[src/rtl/multiplier_4_bit_arbiter.sv]
// Round-robin arbiter that shares one 4x4 unsigned multiplier between two
// clients. The winner's operands are latched and the registered product is returned via valid/ready.

// Combinational shift-and-add 4x4 unsigned multiplier; product split into nibbles.
module multiplier_4_bit_unsigned_v (
  input  logic [3:0] i_au,
  input  logic [3:0] i_bu,
  output logic [3:0] o_fu0,
  output logic [3:0] o_fu1
);
  logic [7:0] acc;

  always_comb begin
    acc = 8'd0;
    for (int i = 0; i < 4; i++) begin
      if (i_bu[i]) acc = acc + ({4'd0, i_au} << i);
    end
  end

  assign o_fu0 = acc[3:0];
  assign o_fu1 = acc[7:4];
endmodule

// Handshake: a request is a level held until o_gnt_<n> pulses. A result is
// offered with o_vld_<n> held high and is consumed on the first edge where
// i_rdy_<n> is sampled high while o_vld_<n> is high.
module multiplier_4_bit_arbiter #(
  parameter bit FIRST_PRIORITY = 1'b0
) (
  input  logic       i_clk,
  input  logic       i_rst_n,
  input  logic       i_req_0,
  input  logic       i_req_1,
  input  logic [3:0] i_au_0,
  input  logic [3:0] i_bu_0,
  input  logic [3:0] i_au_1,
  input  logic [3:0] i_bu_1,
  input  logic       i_rdy_0,
  input  logic       i_rdy_1,
  output logic       o_gnt_0,
  output logic       o_gnt_1,
  output logic       o_vld_0,
  output logic       o_vld_1,
  output logic [7:0] o_prod,
  output logic       o_busy,
  output logic [7:0] o_cnt_0,
  output logic [7:0] o_cnt_1,
  output logic [1:0] o_state
);
  typedef enum logic [1:0] {
    IDLE = 2'd0,
    CALC = 2'd1,
    DONE = 2'd2
  } state_t;

  state_t     state_q, state_d;
  logic [3:0] a_q, a_d, b_q, b_d;
  logic       owner_q, owner_d;
  logic       ptr_q, ptr_d;
  logic [1:0] gnt_q, gnt_d;
  logic [1:0] vld_q, vld_d;
  logic [7:0] prod_q, prod_d;
  logic [7:0] cnt0_q, cnt0_d, cnt1_q, cnt1_d;
  logic       busy_q, busy_d;
  logic [3:0] fu0, fu1;
  logic       win;
  logic       rdy_owner;

  multiplier_4_bit_unsigned_v u_mul (
    .i_au  (a_q),
    .i_bu  (b_q),
    .o_fu0 (fu0),
    .o_fu1 (fu1)
  );

  always_ff @(posedge i_clk or negedge i_rst_n) begin
    if (!i_rst_n) begin
      state_q <= IDLE;
      a_q     <= 4'd0;
      b_q     <= 4'd0;
      owner_q <= 1'b0;
      ptr_q   <= FIRST_PRIORITY;
      gnt_q   <= 2'b00;
      vld_q   <= 2'b00;
      prod_q  <= 8'd0;
      cnt0_q  <= 8'd0;
      cnt1_q  <= 8'd0;
      busy_q  <= 1'b0;
    end else begin
      state_q <= state_d;
      a_q     <= a_d;
      b_q     <= b_d;
      owner_q <= owner_d;
      ptr_q   <= ptr_d;
      gnt_q   <= gnt_d;
      vld_q   <= vld_d;
      prod_q  <= prod_d;
      cnt0_q  <= cnt0_d;
      cnt1_q  <= cnt1_d;
      busy_q  <= busy_d;
    end
  end

  always_comb begin
    state_d   = state_q;
    a_d       = a_q;
    b_d       = b_q;
    owner_d   = owner_q;
    ptr_d     = ptr_q;
    gnt_d     = 2'b00;
    vld_d     = vld_q;
    prod_d    = prod_q;
    cnt0_d    = cnt0_q;
    cnt1_d    = cnt1_q;
    win       = ptr_q;
    rdy_owner = owner_q ? i_rdy_1 : i_rdy_0;
    unique case (state_q)
      IDLE: begin
        if (i_req_0 || i_req_1) begin
          // Contention goes to the pointer; a lone requester wins outright.
          win        = (i_req_0 && i_req_1) ? ptr_q : i_req_1;
          owner_d    = win;
          a_d        = win ? i_au_1 : i_au_0;
          b_d        = win ? i_bu_1 : i_bu_0;
          gnt_d[win] = 1'b1;
          state_d    = CALC;
        end
      end
      CALC: begin
        prod_d         = {fu1, fu0};
        vld_d[owner_q] = 1'b1;
        state_d        = DONE;
      end
      DONE: begin
        if (rdy_owner) begin
          vld_d = 2'b00;
          if (owner_q) cnt1_d = cnt1_q + 8'd1;
          else         cnt0_d = cnt0_q + 8'd1;
          ptr_d   = ~owner_q;
          state_d = IDLE;
        end
      end
      default: state_d = IDLE;
    endcase
    busy_d = (state_d != IDLE);
  end

  assign o_gnt_0 = gnt_q[0];
  assign o_gnt_1 = gnt_q[1];
  assign o_vld_0 = vld_q[0];
  assign o_vld_1 = vld_q[1];
  assign o_prod  = prod_q;
  assign o_busy  = busy_q;
  assign o_cnt_0 = cnt0_q;
  assign o_cnt_1 = cnt1_q;
  assign o_state = state_q;
endmodule

[config.mk]
export PLATFORM = ihp-sg13g2
export DESIGN_NAME = multiplier_4_bit_arbiter
export DESIGN_NICKNAME = d
export VERILOG_FILES = /design/src/rtl/multiplier_4_bit_arbiter.sv
export SDC_FILE = /design/constraint.sdc
export NUM_CORES = 1
export LEC_CHECK = 0
export BUFFER_PORTS_ARGS = -buffer_cell sg13g2_buf_4
export CAP_MARGIN = 20
export CORE_MARGIN = 20
export CORE_UTILIZATION = 30
export DETAILED_ROUTE_END_ITERATION = 6
export PLACE_DENSITY_LB_ADDON = 0.05
export SETUP_SLACK_MARGIN = 0.5
export SYNTH_ARGS = -nofsm -noshare
export SYNTH_HDL_FRONTEND = slang
export SYNTH_SLANG_ARGS = --single-unit
export TNS_END_PERCENT = 5
[constraint.sdc]
create_clock -name i_clk -period 5 [get_ports i_clk]
set_clock_uncertainty 0.05 [all_clocks]
set_input_delay 0.75 -clock i_clk [delete_from_list [all_inputs] [get_ports i_clk]]
set_output_delay 0.75 -clock i_clk [all_outputs]
set_load 0.005 [all_outputs]
# After elaboration in Yosys (flattened, before gate mapping)
# Cells that the tools add are included.
# op_classes
add_sub_neg	5
order_cmp	4
n_eq_ne	3
muxes	19
bitwise_logic	2
reduce_logical	12
# ops
cell	count
two-way mux 8 bit	3
adder 8 x 1 -> 8 bit, second input constant	2
two-way mux 4 bit	3
two-way mux 2 bit	5
adder 8 x 5 -> 8 bit	1
adder 8 x 6 -> 8 bit	1
adder 8 x 7 -> 8 bit	1
case mux 2 bit (3 select lines)	1
AND reduction 2 bit	3
AND reduction 3 bit	2
less-than comparator 1 x 2 -> 1 bit, second input constant	2
two-way mux 1 bit	4
case mux 2 bit (2 select lines)	1
nonzero test 2 bit	2
logical AND 1 bit	3
demux 1 bit (select 1 bit)	2
== test 2 x 1 -> 1 bit, second input constant	1
== test 2 bit, second input constant	1
>= comparator 1 bit, second input constant	2
logical NOT 2 bit	1
inequality test 2 bit, second input constant	1
OR 2 bit	1
logical OR 1 bit	1
NOT 1 bit	1
# word_totals
ff_bits	41
inputBits	22
output_inout_bits	31
word_cells	56

# Logic depth before layout (Yosys ltp)
# logic_depth
word_depth	8
depth_mapped	11
ltp_nobuf	9

# By module
# From an unflattened synthesis, not the netlist that was laid out.
# unflattened
cells_unflattened	240
area_unflattened_um2	4158.2
# by_module_without_submodules
module	n_inst	cells_per_inst	area_per_inst_um2	seq_area_each_um2
multiplier_4_bit_arbiter	1	147	3122.3	2008.5
multiplier_4_bit_unsigned_v	1	93	1035.9	0.0

# Least setup slack after synthesis
# No wires, ideal clock.
# synth_timing
path_type	input port to flip-flop
startpoint	in i_rdy_1
endpoint	reg cnt1_q[7], in the netlist o_cnt_1[7]
setup_ns	0.122
arrival_ns	1.551
required_ns	4.828
slack_ns	3.277
cell_stages	6
path_buffers	0
cell_sequence	nand2_1 nor2_1 and3_1 and3_1 nand4_1 xnor2_1
# synth_between
elab_chain_len	2
# synth_lines
item	line	text
from (decl)	39	input logic i_rdy_1,
two-way mux 1 bit	116	rdy_owner = owner_q ? i_rdy_1 : i_rdy_0;
AND reduction 3 bit (no line)	--	
to (signal assigned)	99	cnt1_q <= cnt1_d;
to (decl)	63	logic [7:0] cnt0_q, cnt0_d, cnt1_q, cnt1_d;
# Every way passes these cells.
# A chain may end at the register's enable or synchronous reset.

# Worst setup path after layout
# layout_timing
startpoint	reg a_q[2]
endpoint	reg prod_q[6], in the netlist o_prod[6]
# layout_between
elab_chain_len	7
# layout_lines
item	line	text
from (decl)	57	logic [3:0] a_q, a_d, b_q, b_d;
from (signal assigned)	79	a_q <= 4'd0;
from (signal assigned)	91	a_q <= a_d;
two-way mux 4 bit	16	if (i_bu[i]) acc = acc + ({4'd0, i_au} << i);
adder 8 x 5 -> 8 bit	16	
two-way mux 8 bit	16	
adder 8 x 6 -> 8 bit	16	
two-way mux 8 bit	16	
adder 8 x 7 -> 8 bit	16	
two-way mux 8 bit *	16	
to (signal assigned)	97	prod_q <= prod_d;
to (decl)	62	logic [7:0] prod_q, prod_d;
# Mark *: on every way between the ends. The rest lies on a longest branch, timed or not.

==> run summary <==
The power density of the placed cells works out to 265.6 nW/um2. The worst register-to-register path begins at a_q[2]$_DFFE_PN0P_. 53 I/O pins were placed. The total routed wirelength was 8.919 mm; the average routed wire per standard cell was 26.31 um. The run gives 0 as the diode insertion count for antenna repair. Synthesis instantiated 31 different standard cells from the library. The largest fanout of any net on the critical path works out to 8. The synthesized area per cell works out to 16.46 um2. The run gives 4 as the count of TritonRoute iterations in the first routing pass. Cell internal power was estimated by the tool at 937.4 uW. The max-capacitance violation count is 0, and the wire length of the first global-routing pass is 14.23 mm. For the total instance count after detailed placement, the log shows 323. The share of layout cells above drive strength 1 is 0.1888, and the post-route setup TNS is 0 ns.

The run gives 0 as the max-fanout violation count. The relative slew slack was 0.8017; the buffer depth of the longest clock path was 2. The run gives 0 as the post-detailed-route count of antenna-violating nets. The worst setup path is launched from a flip-flop. The leftover overflow at the end of global routing is 0. The aggregate global-route resource usage came out at 0.04922. Cell count after synthesis: 261. The worst setup path is captured at a flip-flop.

The logs give 0.108 for the power share of the clock group and 25500 um2 for the total die area. In this run, the number of DRC markers left after iteration 0 of detailed routing was 114. The switching power as a share of total power is 0.3244. The worst hold path begins at o_cnt_1[7]$_DFFE_PN0P_. The actual transition at the worst max-transition pin is 0.4971 ns. The run gives 0.404 as the combinational fraction of design power.

TritonCTS built the clock tree. The run finished with clean final reports. The total count of hold-check failures in the final report is 0, and the relative contribution of sequential cells to total power is 0.487.

In this run the number of H-tree levels came out at 3. Relative to the synthesized area, the layout overhead comes to 21.66%. The number of post-CTS setup repair buffers was 0; the critical path data arrival time was 2.27 ns.

Excluding fillers, the count of instances in the completed layout stands at 339. After synthesis the netlist holds a flip-flop and latch count of 41. The fraction of the cycle the final worst path needs works out to 0.4407. For this design, the CTS-stage hold fixing added 0 buffers. The run gives 0.23 ns as the clock insertion delay at the later pin of the skew report. For the final max-slew violation count, the log shows 0.

The number of antenna violations at the first check in global routing is 0, and the number of tap instances is 0. The worst setup slack for register-to-register paths was 2.80 ns; the ratio of routed vias to standard cells was 6.212. Setup violations remaining at the end of the flow were counted as 0.

The run gives 0.5436 uW as the total leakage power. The worst hold path belongs to the class flip-flop to flip-flop. In the final design database the tool counted 356 nets.

Setup repair after global routing left no endpoint under its margin. After clock tree synthesis, the clock-pin slew on the worst setup and hold paths is 0.05 ns. The die extent in x came out at 159.7 um.

The top cell types in the final layout, fill and taps aside, are sg13g2_buf_4, sg13g2_dfrbpq_1, sg13g2_nand2_1, sg13g2_o21ai_1, sg13g2_buf_1. The worst path in the final design needs a cycle of 2.203 ns, including I/O delays and setup. The congestion estimate from routability-driven global placement came to 0.5220. For the worst setup path, the data required time is 5.06 ns. Gates resized during post-CTS repair numbered 0. The utilization after layout is 0.3872.

Synthesis produced a netlist with a net count of 283. The largest net degree at the start of global routing was 9; the number of global-route vias before repair was 2262. After filler insertion, the fill cell instance count of the layout stands at 862.

TritonCTS created 9 clock buffers. In this run the power spent charging and discharging nets is 450.4 uW. The total of warnings raised by yosys was 1; the starting utilization of the core area was 0.3183. The leading cell type in the layout, fill and taps excluded is sg13g2_buf_4. By startpoint and endpoint, the worst setup path is classified as flip-flop to flip-flop. The cell area after synthesis came out at 4296 um2. Based on the critical path, the design can be clocked at up to 0.4538 GHz. The logs give 2.428 mV for the peak supply drop and 41 for the clock net sink count. The core area is 13500 um2, and the total vias in the final route is 2106. The tools report the number of rows in the core area as 30. In this run the worst setup path begins at a_q[2]$_DFFE_PN0P_. The sequential-to-total area share from yosys stat was 0.4675; the half-perimeter wire length after placement was 7.125 mm.

The floorplan step set the die height to 159.7 um. After detailed routing, the number of remaining DRC violations is 0. Buffer cell driving the clock tree root: sg13g2_buf_4. The total of buffers placed on input and output ports works out to 52.
## stage by stage
stage	hold slack (ns)	cell area [um2]	total power, uW	setup WS [ns]
2_1_floorplan	0.2181	4297	1049	3.277
4_1_cts	0.2378	5227	1403	2.824
3_3_place_gp	0.2233	5059	1256	2.904
6_report	0.2331	5227	1388	2.797
5_1_grt	0.2483	5227	1486	2.638
3_5_place_dp	0.2251	5059	1248	2.871
## sequential cells by signal, indices dropped and copies added (netlist names)
name / cells
o_state: 2
ptr_q: 1
o_cnt_0: 8
vld_q: 2
a_q: 4
o_prod: 8
gnt_q: 2
owner_q: 1
o_busy: 1
b_q: 4
o_cnt_1: 8
## layer usage
metal | wire, um | part of all wire | up-vias | GRT usage
Metal1 | - | - | 1108 | -
Metal2 | 4629 | 0.52 | 976 | 0.1154
Metal3 | 4230 | 0.47 | 22 | 0.08460
Metal4 | 59 | 0.0066 | 0 | 0
Metal5 | 0 | 0 | - | 0
## path summary, 6_finish.rpt
| path | cells past startpoint | endpoint |
|---|---|---|
| max | 11 | o_prod[6]$_DFFE_PN0P_ |
| min | 1 | o_cnt_1[7]$_DFFE_PN0P_ |
| max reg2reg | 11 | o_prod[6]$_DFFE_PN0P_ |
| min reg2reg | 1 | o_cnt_1[7]$_DFFE_PN0P_ |
| max in group asynchronous | 3 | a_q[1]$_DFFE_PN0P_ |
| min in group asynchronous | 1 | o_cnt_0[5]$_DFFE_PN0P_ |
## area by class of cell
| class | count | area [um2] | area share |
|---|---|---|---|
| clock buffer | 9 | 130.6 | 0.02499 |
| clock inverter | 7 | 38.10 | 0.007289 |
| inverter | 10 | 58.06 | 0.01111 |
| multi-input combinational | 196 | 2063 | 0.3947 |
| sequential | 41 | 2009 | 0.3842 |
| timing repair buffer | 76 | 929.0 | 0.1777 |
## power groups by stage
stage | registers, uW | clock network [uW] | logic (uW)
after global routing | 689 | 171 | 626
final | 677 | 150 | 561
after detailed placement | 684 | 0 | 564
after floorplan | 659 | 0 | 389
after global placement | 687 | 0 | 569
after CTS | 679 | 158 | 566
## worst max-delay path, stage by stage (launching register included)
cell	delay, ns
sg13g2_dfrbpq_1	0.22
sg13g2_buf_1	0.16
sg13g2_buf_1	0.19
sg13g2_a21oi_1	0.11
sg13g2_a221oi_1	0.26
sg13g2_or4_1	0.16
sg13g2_a21oi_1	0.03
sg13g2_a221oi_1	0.34
sg13g2_a221oi_1	0.10
sg13g2_or3_1	0.21
sg13g2_or4_1	0.21
sg13g2_nand4_1	0.04
## cell families (layout without fill, tap and decap cells)
| logic type | after synthesis | count (layout) | synth area share |
|---|---|---|---|
| muxes | 7 | 7 | 0.02956 |
| DFF | 41 | 41 | 0.4675 |
| AOI/OAI and AO/OA | 56 | 56 | 0.1368 |
| xor gates and xnor gates | 23 | 23 | 0.07771 |
| and+or+nand+nor | 110 | 110 | 0.2361 |
| buffers and inverters | 24 | 102 | 0.05237 |
## cell usage after synthesis (all sizes together)
| library cell | count | area (um2) |
|---|---|---|
| o21ai | 28 | 254.0 |
| nor3 | 8 | 72.58 |
| nand3 | 9 | 81.65 |
| nor4 | 1 | 10.89 |
| and2 | 8 | 72.58 |
| nor2 | 11 | 79.83 |
| a221oi | 9 | 130.6 |
| dfrbpq | 41 | 2009 |
| nand4 | 8 | 87.09 |
| and4 | 1 | 14.52 |
| nand2b | 5 | 45.36 |
| nand3b | 8 | 101.6 |
| or2 | 1 | 9.072 |
| or4 | 3 | 43.55 |
| or3 | 3 | 38.10 |
| buf | 14 | 166.9 |
| mux2 | 7 | 127.0 |
| inv | 10 | 58.06 |
| nor2b | 7 | 63.50 |
| xnor2 | 14 | 203.2 |
| a22oi | 7 | 75.94 |
| and3 | 4 | 50.80 |
| xor2 | 9 | 130.6 |
| a21o | 5 | 63.50 |
| a21oi | 7 | 63.50 |
| nand2 | 33 | 243.1 |
(Power assumes the default switching activity.)
